The PDK used here is IHP SG13G2 with a modified .lib file: the timing, capacitance and power values were changed, while the .lef, .gds and wire RC files are unchanged. All results below are for the modified .lib, and differ from what the original PDK gives.

$ cat config.mk
export PLATFORM = ihp-sg13g2
export DESIGN_NAME = mtr_duty_ctrl
export DESIGN_NICKNAME = d
export VERILOG_FILES = /design/src/rtl/mtr_duty_ctrl.sv
export SDC_FILE = /design/constraint.sdc
export NUM_CORES = 1
export LEC_CHECK = 0
export BUFFER_PORTS_ARGS = -buffer_cell sg13g2_buf_2
export CAP_MARGIN = 5
export CORE_UTILIZATION = 35
export DETAILED_ROUTE_END_ITERATION = 8
export HOLD_SLACK_MARGIN = 0.1
export LIB_FILES = /design/modified/sg13g2_stdcell_typ_1p20V_25C.lib
export SLEW_MARGIN = 10
export SYNTH_ARGS = -nofsm -noshare
export SYNTH_HDL_FRONTEND = slang
export SYNTH_SLANG_ARGS = --single-unit
$ cat constraint.sdc
create_clock -name clk -period 1.04 [get_ports clk]
set_clock_uncertainty 0.15 [all_clocks]
set_input_delay 0 -clock clk [delete_from_list [all_inputs] [get_ports clk]]
set_output_delay 0 -clock clk [all_outputs]
set_load 0.01 [all_outputs]
$ cat src/rtl/mtr_duty_ctrl.sv
// Motor duty/direction controller: two-stage |speed| + stiction offset pipeline,
// PWM-synchronous direction FSM with dead time, and period-based over-current shutdown.
module mtr_duty_ctrl #(
  parameter logic [10:0] MIN_DUTY  = 11'd160,
  parameter int          DEAD_CYC  = 2,
  parameter int          OVR_LIMIT = 4
) (
  input  logic        clk,
  input  logic        rst_n,
  input  logic [11:0] spd,
  input  logic        PWM_synch,
  input  logic        OVR_I_blank_n,
  input  logic        OVR_I,
  input  logic        clr_fault,
  output logic [10:0] duty,
  output logic        fwd,
  output logic        rev,
  output logic        OVR_I_shtdwn,
  output logic [1:0]  state_dbg
);

  localparam int DW = (DEAD_CYC < 2) ? 1 : $clog2(DEAD_CYC + 1);
  localparam int OW = (OVR_LIMIT < 2) ? 1 : $clog2(OVR_LIMIT + 1);
  localparam logic [DW-1:0] DEAD_INIT = DW'(DEAD_CYC);
  localparam logic [OW-1:0] OVR_MAX   = OW'(OVR_LIMIT);

  typedef enum logic [1:0] {RUN = 2'd0, DEAD = 2'd1, FAULT = 2'd2} state_t;

  state_t          state;
  logic            dir;
  logic [DW-1:0]   dead_cnt;
  logic [OW-1:0]   ovr_cnt;
  logic            hot;
  logic [11:0]     mag;
  logic            sgn1;
  logic [10:0]     duty_calc;
  logic            sgn2;
  logic            ovr_s1;
  logic            ovr_s2;
  logic [12:0]     sum13;
  logic [10:0]     calc_next;
  logic            period_hot;

  assign state_dbg = state;

  // 13-bit sum so mag=2048 plus the offset cannot wrap before saturation.
  assign sum13 = {1'b0, mag} + {2'b00, MIN_DUTY};

  always_comb begin
    calc_next = '0;
    if (mag != '0) calc_next = (sum13 > 13'd2047) ? 11'd2047 : sum13[10:0];
  end

  // The synch cycle itself is the last cycle of the period, so it counts too.
  assign period_hot = hot | (ovr_s2 & OVR_I_blank_n);

  always_ff @(posedge clk or negedge rst_n) begin
    if (!rst_n) begin
      mag       <= '0;
      sgn1      <= 1'b0;
      duty_calc <= '0;
      sgn2      <= 1'b0;
      ovr_s1    <= 1'b0;
      ovr_s2    <= 1'b0;
    end else begin
      mag       <= spd[11] ? (~spd + 12'd1) : spd;
      sgn1      <= spd[11];
      duty_calc <= calc_next;
      sgn2      <= sgn1;
      ovr_s1    <= OVR_I;
      ovr_s2    <= ovr_s1;
    end
  end

  always_ff @(posedge clk or negedge rst_n) begin
    if (!rst_n) begin
      state        <= RUN;
      dir          <= 1'b1;
      dead_cnt     <= '0;
      ovr_cnt      <= '0;
      hot          <= 1'b0;
      duty         <= '0;
      fwd          <= 1'b1;
      rev          <= 1'b0;
      OVR_I_shtdwn <= 1'b0;
    end else begin
      if (state != FAULT) begin
        if (PWM_synch) begin
          hot <= 1'b0;
          if (!period_hot)           ovr_cnt <= '0;
          else if (ovr_cnt != OVR_MAX) ovr_cnt <= ovr_cnt + 1'b1;
        end else if (ovr_s2 && OVR_I_blank_n) begin
          hot <= 1'b1;
        end
      end

      if (state != FAULT && ovr_cnt == OVR_MAX) begin
        state        <= FAULT;
        duty         <= '0;
        fwd          <= 1'b0;
        rev          <= 1'b0;
        OVR_I_shtdwn <= 1'b1;
        hot          <= 1'b0;
      end else begin
        case (state)
          RUN: if (PWM_synch) begin
            if (duty_calc == '0) begin
              duty <= '0;
            end else if (sgn2 == ~dir) begin
              duty <= duty_calc;
              fwd  <= dir;
              rev  <= ~dir;
            end else begin
              duty     <= '0;
              fwd      <= 1'b0;
              rev      <= 1'b0;
              dead_cnt <= DEAD_INIT;
              state    <= DEAD;
            end
          end
          DEAD: if (PWM_synch) begin
            dead_cnt <= dead_cnt - 1'b1;
            // Direction is taken from whatever sign is present at exit.
            if (dead_cnt == DW'(1)) begin
              dir   <= ~sgn2;
              state <= RUN;
              if (duty_calc == '0) begin
                duty <= '0;
              end else begin
                duty <= duty_calc;
                fwd  <= ~sgn2;
                rev  <= sgn2;
              end
            end
          end
          FAULT: if (clr_fault) begin
            OVR_I_shtdwn <= 1'b0;
            ovr_cnt      <= '0;
            dead_cnt     <= DEAD_INIT;
            state        <= DEAD;
          end
          default: state <= RUN;
        endcase
      end
    end
  end

endmodule

$ cat ihp-sg13g2_excerpts/config.mk
# From ihp-sg13g2/config.mk (excerpt)
# The design's config.mk overrides what is set with ?=.
export DONT_USE_CELLS += \
sg13g2_lgcp_1 \
sg13g2_sighold \
sg13g2_slgcp_1 \
sg13g2_dfrbp_2
export CORE_MARGIN ?= 17.5
export PLACE_DENSITY ?= 0.65
export MIN_ROUTING_LAYER    ?= Metal2
export MAX_ROUTING_LAYER    ?= Metal5
$ cat ihp-sg13g2_excerpts/tech.lef
# From ihp-sg13g2/lef/sg13g2_tech.lef (excerpt)
LAYER Metal2
  TYPE ROUTING ;
  DIRECTION VERTICAL ;
  PITCH 0.48 ;
  WIDTH 0.20 ;
END Metal2
LAYER Metal3
  TYPE ROUTING ;
  DIRECTION HORIZONTAL ;
  PITCH 0.42 ;
  WIDTH 0.20 ;
END Metal3
LAYER Metal4
  TYPE ROUTING ;
  DIRECTION VERTICAL ;
  PITCH 0.48 ;
  WIDTH 0.20 ;
END Metal4
LAYER Metal5
  TYPE ROUTING ;
  DIRECTION HORIZONTAL ;
  PITCH 0.42 ;
  WIDTH 0.20 ;
END Metal5
# From ihp-sg13g2/lef/sg13g2_stdcell.lef (excerpt)
SITE CoreSite
  CLASS CORE ;
  SIZE 0.48 BY 3.78 ;
END CoreSite
$ cat ihp-sg13g2_excerpts/setRC.tcl
# From ihp-sg13g2/setRC.tcl (excerpt)
# Resistance in kohm and capacitance in pF, per um of wire. Final timing uses extracted values instead.
set_layer_rc -layer Metal2 -resistance 2.53519E-03 -capacitance 1.69121E-04
set_layer_rc -layer Metal3 -resistance 1.54329E-03 -capacitance 1.82832E-04
set_layer_rc -layer Metal4 -resistance 6.31424E-04 -capacitance 1.66454E-04
set_layer_rc -layer Metal5 -resistance 6.84051E-04 -capacitance 8.57431E-05
set_wire_rc -signal -resistance 2.07259E-03 -capacitance 1.73072E-04
set_wire_rc -clock -resistance 2.48603E-03 -capacitance 1.44812E-04
$ cat ihp-sg13g2_excerpts/modified/cells.lib
/* modified .lib (not the original values) */
/* An excerpt, not the whole library; the values are the modified ones that the flow read. It holds,
   for a selection of cell families, the type with the most instances after synthesis of run 1. It
   also covers part of the worst setup path after layout of run 1. Some of that path's arcs have
   their delay table, with only the index points near the path's slews and loads. Where several
   tables fit an arc's edges, the slowest sets its delay; tables that set no delay on this path are
   left out. The other tables are samples, cut to their first index points. Everything else is left
   out. */
/* /design/modified/sg13g2_stdcell_typ_1p20V_25C.lib (modified) */
library (sg13g2_stdcell_typ_1p20V_25C) {
  delay_model : table_lookup;
  capacitive_load_unit (1,pf);
  leakage_power_unit : "1pW";
  time_unit : "1ns";
  voltage_unit : "1V";
  nom_voltage : 1.2;
  power_lut_template (POWER_7x7ds1) {
    variable_1 : input_transition_time;
    variable_2 : total_output_net_capacitance;
  }
  lu_table_template (TIMING_DELAY_7x7ds1) {
    variable_1 : input_net_transition;
    variable_2 : total_output_net_capacitance;
  }
  power_lut_template (passive_POWER_7x1ds1) {
    variable_1 : input_transition_time;
  }
  cell (sg13g2_a21oi_1) {
    area : 9.072;
    cell_leakage_power : 279.324;
    pin (Y) {
      direction : "output";
      function : "!((A1*A2)+B1)";
      timing () {
        related_pin : "A1";
        timing_sense : negative_unate;
        timing_type : combinational;
        cell_rise (TIMING_DELAY_7x7ds1) {
          index_1 ("0.0186, 0.0966");
          index_2 ("0.001, 0.0234");
          values ( \
            "0.0314298, 0.119731", \
            "0.048674, 0.141479" \
          );
        }
      }
    }
    pin (A1) {
      direction : "input";
      capacitance : 0.00271253;
      rise_capacitance : 0.00268733;
      fall_capacitance : 0.00273773;
    }
    pin (A2) {
      direction : "input";
      capacitance : 0.00274454;
      rise_capacitance : 0.00278624;
      fall_capacitance : 0.00270284;
    }
    pin (B1) {
      direction : "input";
      capacitance : 0.00259046;
      rise_capacitance : 0.00265392;
      fall_capacitance : 0.00252701;
    }
  }
  cell (sg13g2_and2_1) {
    area : 9.072;
    cell_leakage_power : 242.194;
    pin (X) {
      direction : "output";
      function : "(A*B)";
      timing () {
        related_pin : "A";
        timing_sense : positive_unate;
        timing_type : combinational;
        cell_rise (TIMING_DELAY_7x7ds1) {
          index_1 ("0.0186, 0.0966");
          index_2 ("0.001, 0.0234");
          values ( \
            "0.0662975, 0.135082", \
            "0.0984872, 0.168245" \
          );
        }
      }
    }
    pin (A) {
      direction : "input";
      capacitance : 0.00330533;
      rise_capacitance : 0.00330768;
      fall_capacitance : 0.00330296;
    }
    pin (B) {
      direction : "input";
      capacitance : 0.00329696;
      rise_capacitance : 0.00336635;
      fall_capacitance : 0.00322756;
    }
  }
  cell (sg13g2_buf_1) {
    area : 7.2576;
    cell_leakage_power : 182.023;
    pin (X) {
      direction : "output";
      function : "A";
    }
    pin (A) {
      direction : "input";
      capacitance : 0.00258026;
      rise_capacitance : 0.00261371;
      fall_capacitance : 0.00254682;
    }
  }
  cell (sg13g2_buf_2) {
    area : 9.072;
    pin (X) {
      direction : "output";
      function : "A";
      timing () {
        related_pin : "A";
        timing_sense : positive_unate;
        timing_type : combinational;
        cell_fall (TIMING_DELAY_7x7ds1) {
          index_1 ("0.0186, 0.0966, 0.174");
          index_2 ("0.001, 0.0468");
          values ( \
            "0.0421229, 0.0845719", \
            "0.0671568, 0.110503", \
            "0.0836156, 0.128276" \
          );
        }
      }
    }
    pin (A) {
      direction : "input";
      capacitance : 0.00298596;
      rise_capacitance : 0.00303582;
      fall_capacitance : 0.00293609;
    }
  }
  cell (sg13g2_dfrbpq_1) {
    area : 48.9888;
    cell_leakage_power : 883.193;
    pin (Q) {
      direction : "output";
      function : "IQ";
      timing () {
        related_pin : "CLK";
        timing_sense : non_unate;
        timing_type : rising_edge;
        cell_rise (TIMING_DELAY_7x7ds1) {
          index_1 ("0.0186, 0.0966, 0.174");
          index_2 ("0.001, 0.0234");
          values ( \
            "0.132865, 0.188323", \
            "0.164801, 0.220747", \
            "0.186619, 0.242462" \
          );
        }
      }
    }
    pin (CLK) {
      direction : "input";
      capacitance : 0.00315744;
      rise_capacitance : 0.00338506;
      fall_capacitance : 0.00289187;
      internal_power () {
        rise_power (passive_POWER_7x1ds1) {
          index_1 ("0.0186, 0.0966");
          values ( \
            "0.0203261, 0.0196153" \
          );
        }
      }
    }
    pin (D) {
      direction : "input";
      capacitance : 0.00161837;
      rise_capacitance : 0.00160686;
      fall_capacitance : 0.00162988;
    }
    pin (RESET_B) {
      direction : "input";
      capacitance : 0.00579879;
      rise_capacitance : 0.00581011;
      fall_capacitance : 0.00578935;
    }
    ff (IQ,IQN) {
      clear : "RESET_B'";
      clocked_on : "CLK";
      next_state : "D";
    }
  }
  cell (sg13g2_dlygate4sd3_1) {
    area : 16.3296;
    pin (X) {
      direction : "output";
      function : "A";
      timing () {
        related_pin : "A";
        timing_sense : positive_unate;
        timing_type : combinational;
        cell_fall (TIMING_DELAY_7x7ds1) {
          index_1 ("0.0186, 0.0966");
          index_2 ("0.001, 0.0234");
          values ( \
            "0.247662, 0.301566", \
            "0.277432, 0.331319" \
          );
        }
      }
    }
    pin (A) {
      direction : "input";
      capacitance : 0.001712;
      rise_capacitance : 0.0016908;
      fall_capacitance : 0.0017332;
    }
  }
  cell (sg13g2_inv_1) {
    area : 5.4432;
    cell_leakage_power : 126.006;
    pin (Y) {
      direction : "output";
      function : "!(A)";
      timing () {
        related_pin : "A";
        timing_sense : negative_unate;
        timing_type : combinational;
        cell_rise (TIMING_DELAY_7x7ds1) {
          index_1 ("0.0186, 0.0966");
          index_2 ("0.001, 0.0234, 0.039");
          values ( \
            "0.0143953, 0.0594278, 0.0896959", \
            "0.0278834, 0.0891653, 0.120639" \
          );
        }
      }
    }
    pin (A) {
      direction : "input";
      capacitance : 0.0031542;
      rise_capacitance : 0.00321112;
      fall_capacitance : 0.00309728;
    }
  }
  cell (sg13g2_mux2_1) {
    area : 18.144;
    cell_leakage_power : 438.483;
    pin (X) {
      direction : "output";
      function : "(!S*A0)+(S*A1)";
      timing () {
        related_pin : "A0";
        timing_sense : positive_unate;
        timing_type : combinational;
        cell_rise (TIMING_DELAY_7x7ds1) {
          index_1 ("0.0186, 0.0966, 0.174");
          index_2 ("0.001, 0.0234, 0.039");
          values ( \
            "0.0637652, 0.120764, 0.156591", \
            "0.0924288, 0.149696, 0.185601", \
            "0.111934, 0.169922, 0.205943" \
          );
        }
      }
    }
    pin (A0) {
      direction : "input";
      capacitance : 0.00372594;
      rise_capacitance : 0.00378283;
      fall_capacitance : 0.00366903;
    }
    pin (A1) {
      direction : "input";
      capacitance : 0.00386538;
      rise_capacitance : 0.00392205;
      fall_capacitance : 0.00380871;
    }
    pin (S) {
      direction : "input";
      capacitance : 0.00676742;
      rise_capacitance : 0.00682943;
      fall_capacitance : 0.0067054;
    }
  }
  cell (sg13g2_nand3_1) {
    area : 9.072;
    cell_leakage_power : 132.521;
    pin (Y) {
      direction : "output";
      function : "!(A*B*C)";
      timing () {
        related_pin : "A";
        timing_sense : negative_unate;
        timing_type : combinational;
        cell_rise (TIMING_DELAY_7x7ds1) {
          index_1 ("0.0186, 0.0966, 0.174");
          index_2 ("0.001, 0.0234");
          values ( \
            "0.0197263, 0.0688281", \
            "0.0379565, 0.101923", \
            "0.0470027, 0.128223" \
          );
        }
      }
    }
    pin (A) {
      direction : "input";
      capacitance : 0.00368611;
      rise_capacitance : 0.00373215;
      fall_capacitance : 0.00364006;
    }
    pin (B) {
      direction : "input";
      capacitance : 0.00385215;
      rise_capacitance : 0.00398708;
      fall_capacitance : 0.00371721;
    }
    pin (C) {
      direction : "input";
      capacitance : 0.00381334;
      rise_capacitance : 0.00396832;
      fall_capacitance : 0.00365836;
    }
  }
  cell (sg13g2_nor2_1) {
    area : 7.2576;
    cell_leakage_power : 105.313;
    pin (Y) {
      direction : "output";
      function : "!(A+B)";
      timing () {
        related_pin : "A";
        timing_sense : negative_unate;
        timing_type : combinational;
        cell_rise (TIMING_DELAY_7x7ds1) {
          index_1 ("0.0186, 0.0966, 0.174");
          index_2 ("0.001, 0.0234, 0.039");
          values ( \
            "0.0415284, 0.171188, 0.260069", \
            "0.0649545, 0.202, 0.29118", \
            "0.0776833, 0.228884, 0.319202" \
          );
        }
      }
    }
    pin (A) {
      direction : "input";
      capacitance : 0.00285824;
      rise_capacitance : 0.00283145;
      fall_capacitance : 0.00288503;
    }
    pin (B) {
      direction : "input";
      capacitance : 0.00274392;
      rise_capacitance : 0.0028132;
      fall_capacitance : 0.00267462;
    }
  }
  cell (sg13g2_o21ai_1) {
    area : 9.072;
    cell_leakage_power : 189.96;
    pin (Y) {
      direction : "output";
      function : "!((A1+A2)*B1)";
      timing () {
        related_pin : "A1";
        timing_sense : negative_unate;
        timing_type : combinational;
        cell_rise (TIMING_DELAY_7x7ds1) {
          index_1 ("0.0186, 0.0966");
          index_2 ("0.001, 0.0234, 0.039");
          values ( \
            "0.0608258, 0.203501, 0.301195", \
            "0.086767, 0.232989, 0.330942" \
          );
        }
      }
      internal_power () {
        related_pin : "B1";
        rise_power (POWER_7x7ds1) {
          index_1 ("0.0186, 0.0966, 0.174");
          index_2 ("0.001, 0.0234, 0.039");
          values ( \
            "0.0025029, 0.00326191, 0.00325064", \
            "0.00227624, 0.00291308, 0.00297067", \
            "0.00249538, 0.00269929, 0.00290081" \
          );
        }
      }
    }
    pin (A1) {
      direction : "input";
      capacitance : 0.0032704;
      rise_capacitance : 0.00336025;
      fall_capacitance : 0.00318055;
    }
    pin (A2) {
      direction : "input";
      capacitance : 0.00324038;
      rise_capacitance : 0.00342171;
      fall_capacitance : 0.00305905;
    }
    pin (B1) {
      direction : "input";
      capacitance : 0.00311334;
      rise_capacitance : 0.00320063;
      fall_capacitance : 0.00302605;
    }
  }
  cell (sg13g2_or2_1) {
    area : 9.072;
    cell_leakage_power : 248.173;
    pin (X) {
      direction : "output";
      function : "(A+B)";
      timing () {
        related_pin : "A";
        timing_sense : positive_unate;
        timing_type : combinational;
        cell_rise (TIMING_DELAY_7x7ds1) {
          index_1 ("0.0186, 0.0966, 0.174");
          index_2 ("0.001, 0.0234");
          values ( \
            "0.0529847, 0.115001", \
            "0.0879186, 0.150426", \
            "0.110447, 0.173772" \
          );
        }
      }
    }
    pin (A) {
      direction : "input";
      capacitance : 0.00219719;
      rise_capacitance : 0.00218878;
      fall_capacitance : 0.00220559;
    }
    pin (B) {
      direction : "input";
      capacitance : 0.00204444;
      rise_capacitance : 0.00209057;
      fall_capacitance : 0.00199829;
    }
  }
  cell (sg13g2_xnor2_1) {
    area : 14.5152;
    cell_leakage_power : 233.72;
    pin (Y) {
      direction : "output";
      function : "!(A^B)";
      internal_power () {
        related_pin : "B";
        rise_power (POWER_7x7ds1) {
          index_1 ("0.0186, 0.0966, 0.174");
          index_2 ("0.001, 0.0234, 0.039");
          values ( \
            "0.0105002, 0.0104565, 0.0102183", \
            "0.0100551, 0.0102632, 0.0102126", \
            "0.0100624, 0.0102816, 0.010209" \
          );
        }
      }
    }
    pin (A) {
      direction : "input";
      capacitance : 0.0053407;
      rise_capacitance : 0.00537223;
      fall_capacitance : 0.00530917;
    }
    pin (B) {
      direction : "input";
      capacitance : 0.00483389;
      rise_capacitance : 0.00485413;
      fall_capacitance : 0.00481366;
    }
  }
  cell (sg13g2_xor2_1) {
    area : 14.5152;
    pin (X) {
      direction : "output";
      function : "(A^B)";
      timing () {
        related_pin : "A";
        timing_sense : positive_unate;
        timing_type : combinational;
        when : "!B";
        cell_fall (TIMING_DELAY_7x7ds1) {
          index_1 ("0.0186, 0.0966");
          index_2 ("0.001, 0.0234");
          values ( \
            "0.0701255, 0.119352", \
            "0.0932656, 0.143303" \
          );
        }
      }
    }
    pin (A) {
      direction : "input";
      capacitance : 0.00545801;
      rise_capacitance : 0.00552297;
      fall_capacitance : 0.00539304;
    }
    pin (B) {
      direction : "input";
      capacitance : 0.00487883;
      rise_capacitance : 0.00495593;
      fall_capacitance : 0.00480173;
    }
  }
}
Results with the modified .lib:
======== Word level (Yosys, flattened, before mapping) ========
Cells that the tools add are included.
operators by class
  order comparisons ....................... 1
  reduce and logical (&&, ||, !) cells .... 18
  multiplexer cells ....................... 55
  $add $sub $neg .......................... 4
  eq/ne operators ......................... 19
  bitwise logic cells ..................... 6
operators with widths
  cell                                                                                count
  11-bit two-way mux                                                                  9
  2-bit two-way mux                                                                   12
  3-bit != test (second input constant)                                               8
  11-bit case mux with 2 select lines                                                 1
  1-bit two-way mux                                                                   21
  3-bit two-way mux                                                                   7
  12-bit by 8-bit adder with 13-bit output (second input constant)                    1
  13-bit by 11-bit greater-than comparator with 1-bit output (second input constant)  1
  12-bit by 1-bit adder with 12-bit output (second input constant)                    1
  12-bit two-way mux                                                                  1
  2-bit != test (second input constant)                                               6
  12-bit inverter                                                                     1
  2-bit case mux with 3 select lines                                                  2
  6-bit AND reduction                                                                 2
  12-bit nonzero test                                                                 1
  11-bit logical NOT                                                                  1
  3-bit nonzero test                                                                  3
  4-bit AND reduction                                                                 2
  7-bit AND reduction                                                                 1
  2-bit nonzero test                                                                  3
  2-bit by 1-bit == test with 1-bit output (second input constant)                    2
  1-bit case mux with 2 select lines                                                  2
  2-bit AND reduction                                                                 2
  3-bit by 1-bit adder with 3-bit output (second input constant)                      1
  9 further kinds                                                                     12
storage, ports and cells
  flip-flop bits (word level) ............. 50
  word-level logic and storage cells ...... 118
  output and inout bits ................... 16

======== Longest topological paths before layout ========
Gate-level depths: netlist of run 1.
  depth in word-level cells ............... 8
  depth in mapped cells ................... 6

======== Worst setup path after synthesis of run 1 ========
No wires, ideal clock.
  kind .................................... reg-to-reg
  start point ............................. register state[0], in the netlist state_dbg[0]
  end point ............................... register duty[0]
  buffers on the path ..................... 1
  arrival time ............................ 0.701 ns
  setup time .............................. 0.106 ns
  clock period less this slack ............ 0.958 ns
  path slack .............................. 0.082 ns
  data required time ...................... 0.784 ns
  stages on the path, launching flop included .. 6
  cells stage by stage .................... dfrbpq_1 nor2b_2 or2_1 nand3_1 buf_4 o21ai_1
on the way
  word-level cells in the longest chain between the ends .. 4
  elaborated cells between the ends (all ways) .. 11
  those cells by class .................... eq/ne: 5; mux: 2; reduce/logical: 4
RTL lines
  item                                                                  RTL line  source
  start: declaration                                                    29        state_t state;
  start signal: assignment                                              77        state <= RUN;
  start signal: assignment                                              98        state <= FAULT;
  start signal: assignment                                              118       state <= DEAD;
  2-bit != test                                                         97        if (state != FAULT && ovr_cnt == OVR_MAX) begin
  1-bit logical AND                                                     97
  3-bit != test (no source line) or 3-bit nonzero test (tied branches)  --
  4-bit AND reduction (no source line)                                  --
  end signal: assignment                                                110       duty <= duty_calc;
  end signal: assignment                                                130       duty <= duty_calc;
  end: declaration                                                      15        output logic [10:0] duty,
Parallel ways exist; a longest one is shown, timed or not.
A chain may end at the register's enable or synchronous reset.

======== Worst setup path after layout of run 1 ========
  start point ............................. input port spd[4]
  end point ............................... register mag[4]
on the way
  word-level cells in the longest chain between the ends .. 3
RTL lines
  item                                      RTL line  source
  start: declaration                        10        input logic [11:0] spd,
  12-bit inverter                           66        mag <= spd[11] ? (~spd + 12'd1) : spd;
  12-bit by 1-bit adder with 12-bit output  66
  12-bit two-way mux *                      66
  end signal: assignment                    66
  end: declaration                          34        logic [11:0] mag;
Mark *: on every way between the ends. The rest lies on a longest branch, timed or not.

======== Cells and area after synthesis of run 1, for the excerpt's cell types ========
instances and area
  cell type         count  total area (um^2)
  dfrbpq_1          50     2449.4
  o21ai_1           25     226.8
  inv_1             18     98.0
  nand3_1           16     145.2
  xnor2_1           11     159.7
  nor2_1            10     72.6
  a21oi_1           8      72.6
  or2_1             4      36.3
  xor2_1            3      43.5
  and2_1            3      27.2
  buf_1             3      21.8
  buf_2             2      18.1
  mux2_1            1      18.1
  other types (19)  69     736.5
  all cells         223    4125.8

======== Cell delays on the worst setup path of the routed design of run 1 ========
Loads are pin plus wire capacitance. Wire resistance can move a delay away from a plain table lookup.
launch
  kind .................................... input-to-reg
  arrival at the input port ............... 0.0000 ns
arc by arc
  cell type      arc     edges         wire delay to the input (ns)  slew at the input (ns)  output load (pF)  arc delay (ns)  output arrival (ns)
  dlygate4sd3_1  A -> X  fall -> fall  0.0000                        0.0001                  0.0045            0.2489          0.2490
  buf_2          A -> X  fall -> fall  0.0000                        0.0282                  0.0109            0.0544          0.3034
  dlygate4sd3_1  A -> X  fall -> fall  0.0001                        0.0202                  0.0073            0.2635          0.5670
  xor2_1         A -> X  fall -> fall  0.0001                        0.0337                  0.0044            0.0820          0.6491
  dlygate4sd3_1  A -> X  fall -> fall  0.0000                        0.0421                  0.0041            0.2640          0.9131
at the end point
  arrival time ............................ 0.9131 ns
  data required time ...................... 0.9498 ns
  path slack .............................. 0.0367 ns

Results with the modified .lib:
==> flow_summary.yaml, run 1 <==
detailed_routing:
  via_per_inst: 5.72
  vias: 1932
  remaining_drc_errors: 0
  firstDrtPassIters: 4
  drt_wl_total_um: 6990
  wl_per_cell_um: 20.7
  antenna_left: 0
  drtIter0Drc: 140
die:
  initial_core_util_pct: 36.1
  nWellTaps: 0
  rows: 28
  num_io_pins: 34
  coreArea_um2: 11400
  fp.dieH_um: 144
  die_area_um2: 20600
  chipWidth_um: 144
timing:
  rsz0062_at_grt: "no"
  finalCriticalPeriod_ns: 1.00
  hold_viol: 0
  period_share_pct: 96.5
  drv_fanout: 0
  setup_violations: 0
  fin_tns_setup_ns: 0
  tightest_slew_ns: 0.197
  max_freq_mhz: 997
  slew_violations: 0
  setup_slack_ns: 0.0367
  relSlewSlack_pct: 92.1
logic_synthesis:
  synth_flop_cell: "dfrbpq_1"
  synth_top_area_share_pct: 59.4
  yosys.area.top_type: "dfrbpq_1"
  syn_avg_cell_area_um2: 18.5
  yosysMostFrequentCell: "dfrbpq_1"
  yosysWarnings: 1
  synthTopCellsByArea: "dfrbpq_1, o21ai_1, xnor2_1"
  synth_area_um2: 4130
  ys_types: 32
  ys_seq_area_share_pct: 59.4
  synth_cells: 223
  ys_ff_latch: 50
  synth_common_cells: "dfrbpq_1, o21ai_1, inv_1"
  syn_nets: 241
setup_path:
  startpoint_type: "input pin"
  end_kind: "register"
  worstPathArrival_ns: 0.91
  worstSetupStartpoint: "spd[4]"
  reg2reg_from: "state_dbg[0]"
  crit_type: "in -> reg"
  path_max_fanout: 3
  worstPathRequired_ns: 0.95
power_and_ir_drop:
  netSwitchingPower_mw: 1.25
  powerDensity_nw_per_um2: 1620
  leakage_nw: 766
  combPwrFrac_pct: 19.9
  internal_power_mw: 7.65
  p_seq_share_pct: 68.2
  ir_drop_mv: 16.3
  switching_share_pct: 14.1
  power.share.clock_pct: 12.0
final_layout:
  final_nets: 352
  multi_input_area_um2: 1510
  seq_area_um2: 2450
  drive_above_1_share_pct: 18.0
  n_fill_cell: 668
  n_antenna_cell: 0
  area_delta_synth_final_pct: 33.4
clock_network:
  clk_pin_slew_ns: 0.03
  cts_tree: "done"
  worstSkewPairLatency_ns: 0.16
  cts_made_buffers: 9
  cts_htree_levels: 3
  cts_root_buffer: "buf_4"
  cts_max_path_buffers: 2
  clock_sinks: 50
place:
  dp_slack_ns: 0.0820
  port-buffer-count: 33
  dp_hpwl_um: 4890
  globalplace.congestion: 0.497
grt:
  grt_pass1_wl_um: 11400
  grt_max_degree: 9
  antenna_found_initial: 0
  grt_pass1_vias: 1932
  grt_overflow_total: 0
  grt_usage_pct: 4.93
min_path:
  min-delay-start: "duty[2]"
  hold_class: "reg -> reg"
flow_run:
  maxCapViolations: 0
status:
  status: "complete, no violations"
## timing repair
action	CTS	global route
hold buffers	43	2
endpoints found under the hold margin	70	11
setup buffers	0	4
gates resized for setup	0	3
endpoints found under the setup margin	0	10
## cell usage in the layout, fill, tap and decap left out, drive strengths merged, types with 5 or more instances in the layout
cell and n:
nor2b 5, nor3 6, dlygate4sd3 44, nand2 15, a22oi 5, nand3 16
o21ai 25, a21oi 8, xnor2 11, or2 5, dfrbpq 50, nor4 10
nand2b 10, nand4 5, inv 24, buf 71, nor2 11
## metrics by stage
step / cells / hold slack [ns] / cell area [um^2] / utilization, % / total power [mW]
after floorplan: 223 / -0.123 / 4130 / - / 6.88
final: 338 / 0.0969 / 5500 / 48.2 / 8.91
after detailed placement: 274 / -0.0820 / 4570 / 40.0 / 7.54
after CTS: 332 / -0.0873 / 5430 / 47.5 / 8.91
after global placement: 274 / -0.0815 / 4570 / 40.0 / 7.52
after global routing: 338 / 0.114 / 5500 / 48.2 / 9.23
## kinds of logic (layout without fill, tap and decap cells)
kind of cell | count (synthesis) | after routing | synth area share [%]
buf+inv | 25 | 140 | 4.05
compound gates | 43 | 43 | 10.2
simple gates | 90 | 90 | 21.1
xor+xnor | 14 | 14 | 4.93
flops | 50 | 50 | 59.4
mux | 1 | 1 | 0.440
## state kept, by name (all words and copies together), names as in the netlist
signal        count
mag              12
hot               1
duty             11
ovr_cnt           3
ovr_s1            1
ovr_s2            1
duty_calc        11
sgn1              1
OVR_I_shtdwn      1
dead_cnt          2
dir               1
fwd               1
sgn2              1
rev               1
state_dbg         2
## power groups by stage
| stage | registers (mW) | clock network [mW] | logic, mW |
|---|---|---|---|
| after floorplan | 6.14 | 0 | 0.741 |
| after global placement | 6.12 | 0 | 1.40 |
| after detailed placement | 6.12 | 0 | 1.42 |
| after CTS | 6.07 | 1.10 | 1.74 |
| after global routing | 6.12 | 1.19 | 1.92 |
| final | 6.07 | 1.07 | 1.77 |
## worst paths after layout
kind / end / slack (ns) / depth (start not counted)
max: mag[4] / 0.04 / 5
min: duty[2] / 0.1 / 2
max reg2reg: dir / 0.11 / 4
min reg2reg: duty[2] / 0.1 / 2
max in group asynchronous: ovr_cnt[0] / 0.09 / 5
min in group asynchronous: duty[7] / 0.35 / 3
## worst max-delay path, stage by stage
cell	delay, ns
dlygate4sd3_1	0.25
buf_2	0.05
dlygate4sd3_1	0.26
xor2_1	0.08
dlygate4sd3_1	0.26
## layout make-up
type	count	area share, %
clock buffer	9	2.37
multi-input combinational	148	27.4
sequential	50	44.6
clock inverter	6	0.593
inverter	18	1.78
timing repair buffer	107	23.3
## metal layers
metal / part of all wire, % / track usage, % / wire length (um)
Metal4: 4.1 / 0.0681 / 285
Metal5: 0 / 0 / 0
Metal3: 41 / 7.05 / 2890
Metal2: 55 / 13.3 / 3820
(Power assumes the default switching activity.)
==> run 2, diff against run 1 <==
--- a/config.mk
+++ b/config.mk
@@ -7,11 +7,11 @@
 export LEC_CHECK = 0
 export BUFFER_PORTS_ARGS = -buffer_cell sg13g2_buf_2
 export CAP_MARGIN = 5
+export CORE_MARGIN = 25
 export CORE_UTILIZATION = 35
 export DETAILED_ROUTE_END_ITERATION = 8
 export HOLD_SLACK_MARGIN = 0.1
 export LIB_FILES = /design/modified/sg13g2_stdcell_typ_1p20V_25C.lib
-export SLEW_MARGIN = 10
 export SYNTH_ARGS = -nofsm -noshare
 export SYNTH_HDL_FRONTEND = slang
 export SYNTH_SLANG_ARGS = --single-unit
Results with the modified .lib:
==> run 2 against run 1 <==
Against the previous run: wire length rose by 3.7%; largest power group unchanged; design area shrank 0.13%; register-to-register slack worse by 0.03 ns; final cell count shrank 0.30%; highest routed layer unchanged; sequential power barely moved; combinational power about the same; via count shrank 1.6%; flip-flop and latch count stayed put.
==> flow_summary.yaml, run 2 (same netlist as run 1, synthesis figures left out) <==
status:
  status: "complete, no violations"
final_layout:
  n_fill_cell: 665
  final_cell_mix: "dfrbpq_1, dlygate4sd3_1, buf_2, o21ai_1, inv_1"
  regMostFlops: "mag"
  finalInstanceArea_um2: 5500
  reg_top3: "mag (12), duty (11), duty_calc (11)"
  n_antenna_cell: 0
  mostFrequentLayoutCell: "dfrbpq_1"
  multi_input_area_um2: 1520
  area_delta_synth_final_pct: 33.2
  largest_register_ffs: 12
  final_nets: 351
  layoutNonFillerInstCount: 337
  drive_above_1_share_pct: 17.5
  seq_area_um2: 2450
die:
  coreArea_um2: 11400
  die_area_um2: 25100
  num_io_pins: 34
  fp.dieH_um: 159
  initial_core_util_pct: 36.1
  nWellTaps: 0
  rows: 28
  chipWidth_um: 159
grt:
  antenna_found_initial: 0
  grt_overflow_total: 0
  grt_pass1_vias: 1956
  grt_usage_pct: 3.97
  grt_pass1_wl_um: 11600
  grt_max_degree: 9
clock_network:
  cts_made_buffers: 9
  clk_pin_slew_ns: 0.03
  cts_root_buffer: "buf_4"
  cts_htree_levels: 3
  worstSkewPairLatency_ns: 0.15
  cts_max_path_buffers: 2
  cts_tree: "done"
  clock_sinks: 50
min_path:
  hold_class: "reg -> reg"
  min-delay-start: "duty[3]"
timing:
  drv_fanout: 0
  period_share_pct: 95.2
  setup_violations: 0
  fin_tns_setup_ns: 0
  hold_viol: 0
  tightest_slew_ns: 0.242
  rsz0062_at_grt: "no"
  max_freq_mhz: 1010
  finalCriticalPeriod_ns: 0.990
  relSlewSlack_pct: 90.3
  whs_ns: 0.100
  slew_violations: 0
place:
  globalplace.congestion: 0.494
  place_inst: 272
  port-buffer-count: 33
  dp_hpwl_um: 5160
  dpl_cell_area_um2: 4530
setup_path:
  path_cells: "dlygate4sd3_1 > buf_2 > dlygate4sd3_1 > xor2_1 > dlygate4sd3_1"
  worstPathRequired_ns: 0.95
  reg2reg_from: "state_dbg[1]"
  path_buf_inv: 4
  crit_family: "buffers and inverters"
  path_max_fanout: 2
  worstSetupStartpoint: "spd[3]"
  startpoint_type: "input pin"
  max_stage_delay_ns: 0.26
  crit_top_cell: "dlygate4sd3_1"
  worstPathArrival_ns: 0.90
  crit_type: "in -> reg"
  end_kind: "register"
  crit_path_top_delay_cell: "dlygate4sd3_1"
detailed_routing:
  vias: 1902
  drt_wl_total_um: 7250
  firstDrtPassIters: 4
  remaining_drc_errors: 0
  via_per_inst: 5.64
  drtIter0Drc: 88
  wl_per_cell_um: 21.5
  antenna_left: 0
power_and_ir_drop:
  ir_drop_mv: 15.0
  leakage_nw: 768
  powerDensity_nw_per_um2: 1620
flow_run:
  maxCapViolations: 0
run 2: cell types whose count changed in the layout (fill, tap and decap cells not counted):
| cell | change |
|---|---|
| dfrbpq_2 | -2 |
| nand2b_2 | +1 |
| buf_2 | +1 |
| nand2b_1 | -1 |
| dlygate4sd2_1 | -1 |
| buf_1 | -2 |
| dfrbpq_1 | +2 |
| buf_4 | -1 |
| dlygate4sd3_1 | +3 |
| buf_8 | -1 |
run 2: worst min-delay path, cell delays in order (launching register included):
cell	delay, ns
dfrbpq_1	0.16
nand3_1	0.03
o21ai_1	0.03
run 2: worst paths after layout:
check                      slack (ns)  cells after the start       to
setup / recovery                 0.05                      5   mag[3]
hold / removal                   0.10                      2  duty[3]
setup reg to reg                 0.08                      4      fwd
hold reg to reg                  0.10                      2  duty[3]
max in group asynchronous        0.35                      4   ovr_s2
min in group asynchronous        0.13                      2  duty[9]
run 2: where the power goes:
part           switching (mW)  internal, mW
Combinational           0.631          1.16
Sequential              0.188          5.87
Clock                   0.442         0.628
Total                    1.26          7.66
run 2: repair_timing:
action | in CTS | in global routing
endpoints found under the hold margin | 70 | 0
gates resized for setup | 0 | 2
hold buffers | 47 | 0
setup buffers | 0 | 3
endpoints found under the setup margin | 0 | 9
run 2: layer usage:
layer	vias up	GRT usage (%)	wire [um]
Metal4	0	0	97
Metal2	842	10.3	4030
Metal3	24	6.02	3130
Metal5	-	0	0
Metal1	1036	-	-
run 2: through the flow:
step	setup WS (ns)	util (%)	power, mW
final	0.0497	48.1	8.92
after global routing	0.00318	48.1	9.20
after CTS	0.0488	47.8	8.93
after detailed placement	0.0547	39.6	7.47
after global placement	0.0827	39.6	7.45
after floorplan	0.0824	-	6.88
run 2: area by class of cell:
type	count	area share (%)
Clock buffer	9	2.38
Clock inverter	6	0.594
Inverter	18	1.78
Multi-Input combinational cell	148	27.6
Sequential cell	50	44.6
Timing Repair Buffer	106	23.1
==> run 3, diff against run 2 <==
--- a/config.mk
+++ b/config.mk
@@ -12,6 +12,7 @@
 export DETAILED_ROUTE_END_ITERATION = 8
 export HOLD_SLACK_MARGIN = 0.1
 export LIB_FILES = /design/modified/sg13g2_stdcell_typ_1p20V_25C.lib
+export PLACE_DENSITY_LB_ADDON = 0.15
 export SYNTH_ARGS = -nofsm -noshare
 export SYNTH_HDL_FRONTEND = slang
 export SYNTH_SLANG_ARGS = --single-unit
Results with the modified .lib:
==> run 3 against run 2 <==
Against the previous run: flip-flop and latch count unchanged; hold slack lost 0.0044 ns; global-route usage increased by 0.10 points; register-to-register slack barely moved; critical path type unchanged; highest routed layer unchanged.
==> flow_summary.yaml, run 3 (same netlist as run 1, synthesis figures left out) <==
die:
  initial_core_util_pct: 36.1
  die_area_um2: 25100
  num_io_pins: 34
  rows: 28
  chipWidth_um: 159
  nWellTaps: 0
  fp.dieH_um: 159
  coreArea_um2: 11400
power_and_ir_drop:
  powerDensity_nw_per_um2: 1620
  netSwitchingPower_mw: 1.25
  combPwrFrac_pct: 19.8
  ir_drop_mv: 15.2
  internal_power_mw: 7.65
  power.share.clock_pct: 12.1
  leakage_nw: 765
  switching_share_pct: 14.1
  p_seq_share_pct: 68.1
detailed_routing:
  drt_wl_total_um: 7270
  wl_metal3_um: 3210
  wl_metal4_um: 52
  via_per_inst: 5.55
  wl_metal2_um: 4010
  wl_per_cell_um: 21.6
  vias: 1869
  routed.top_layer: "Metal4"
  firstDrtPassIters: 4
  drtIter0Drc: 97
  antenna_left: 0
  remaining_drc_errors: 0
final_layout:
  area_delta_synth_final_pct: 33.2
  regMostFlops: "mag"
  reg_top3: "mag (12), duty (11), duty_calc (11)"
  final_nets: 351
  n_antenna_cell: 0
  final_cell_mix: "dfrbpq_1, dlygate4sd3_1, buf_2, o21ai_1, inv_1"
  drive_above_1_share_pct: 17.8
  mostFrequentLayoutCell: "dfrbpq_1"
  largest_register_ffs: 12
setup_path:
  crit_path_top_delay_cell: "dlygate4sd3_1"
  path_cells: "dlygate4sd3_1 > buf_2 > dlygate4sd3_1 > xor2_1 > dlygate4sd3_1"
  end_kind: "register"
  worstPathArrival_ns: 0.91
  max_stage_delay_ns: 0.27
  crit_type: "in -> reg"
  path_max_fanout: 3
  startpoint_type: "input pin"
  crit_top_cell: "dlygate4sd3_1"
  crit_family: "buffers and inverters"
  ff2ff_setup_slack_ns: 0.07
  worstPathRequired_ns: 0.95
  path_buf_inv: 4
grt:
  antenna_found_initial: 0
  grt_max_degree: 9
  grt_usage_pct: 4.07
  grt_pass1_vias: 2020
  grt_pass1_wl_um: 12000
  grt_overflow_total: 0
timing:
  period_share_pct: 95.6
  hold_viol: 0
  setup_violations: 0
  max_freq_mhz: 1010
  tightest_slew_ns: 0.205
  relSlewSlack_pct: 91.8
  drv_fanout: 0
  finalCriticalPeriod_ns: 0.995
  rsz0062_at_grt: "no"
  slew_violations: 0
  setup_slack_ns: 0.0454
  fin_tns_setup_ns: 0
clock_network:
  clk_pin_slew_ns: 0.03
  cts_made_buffers: 9
  clock_sinks: 50
  cts_tree: "done"
  worstSkewPairLatency_ns: 0.16
  cts_root_buffer: "buf_4"
  cts_htree_levels: 3
  cts_max_path_buffers: 2
place:
  globalplace.congestion: 0.478
  port-buffer-count: 33
  dp_slack_ns: 0.0563
  dp_hpwl_um: 5160
min_path:
  hold_class: "reg -> reg"
flow_run:
  maxCapViolations: 0
status:
  status: "complete, no violations"
[run 3: cell count changes in the layout (fill, tap and decap cells not counted)]
cell           previous run  this run
a21oi_1                   8         7
a21oi_2                   0         1
buf_1                    20        21
dlygate4sd3_1            47        46
[run 3: cell type report]
type | count | area (um^2)
inverter | 18 | 98.0
fill | 684 | 5940
clock inverter | 6 | 32.7
timing repair buffer | 106 | 1260
sequential | 50 | 2450
clock buffer | 9 | 131
multi-input combinational | 148 | 1520
[run 3: routing by layer]
layer,vias to the layer above,global-route usage [%]
Metal5,-,0
Metal4,0,0
Metal3,12,6.23
Metal2,824,10.5
Metal1,1033,-
[run 3: worst paths after layout]
check | cells past startpoint | endpoint | startpoint
worst max-delay path | 5 | mag[4] | spd[4]
max in group asynchronous | 4 | mag[8] | rst_n
worst min register to register | 2 | duty[7] | duty[7]
worst max register to register | 5 | duty[9] | state_dbg[1]
worst min-delay path | 2 | duty[7] | duty[7]
min in group asynchronous | 2 | ovr_s1 | rst_n
[run 3: worst reg2reg max path: stages, from the launching register on]
cell	delay [ns]
dfrbpq_1	0.20
nand2b_1	0.12
a21oi_2	0.08
nand3_1	0.09
buf_1	0.11
o21ai_1	0.10
[run 3: what timing repair did]
action	CTS	global route
endpoints found under the hold margin	65	9
hold buffers	45	2
setup buffers	0	3
gates resized for setup	0	3
endpoints found under the setup margin	0	10
[run 3: metrics by stage]
stage,hold slack [ns],instance area [um^2],utilization (%),cells,power [mW]
detailed placement,-0.0810,4540,39.7,273,7.48
global placement,-0.0815,4540,39.7,273,7.47
CTS,-0.0894,5440,47.6,333,8.91
floorplan,-0.123,4130,-,223,6.88
finish,0.0959,5490,48.1,337,8.90
global route,0.111,5490,48.1,337,9.20
[run 3: power groups by stage]
stage,logic [mW],clock network (mW),registers (mW)
3_5_place_dp,1.36,0,6.12
3_3_place_gp,1.36,0,6.11
5_1_grt,1.91,1.18,6.10
4_1_cts,1.75,1.10,6.06
6_report,1.76,1.08,6.06
2_1_floorplan,0.741,0,6.14
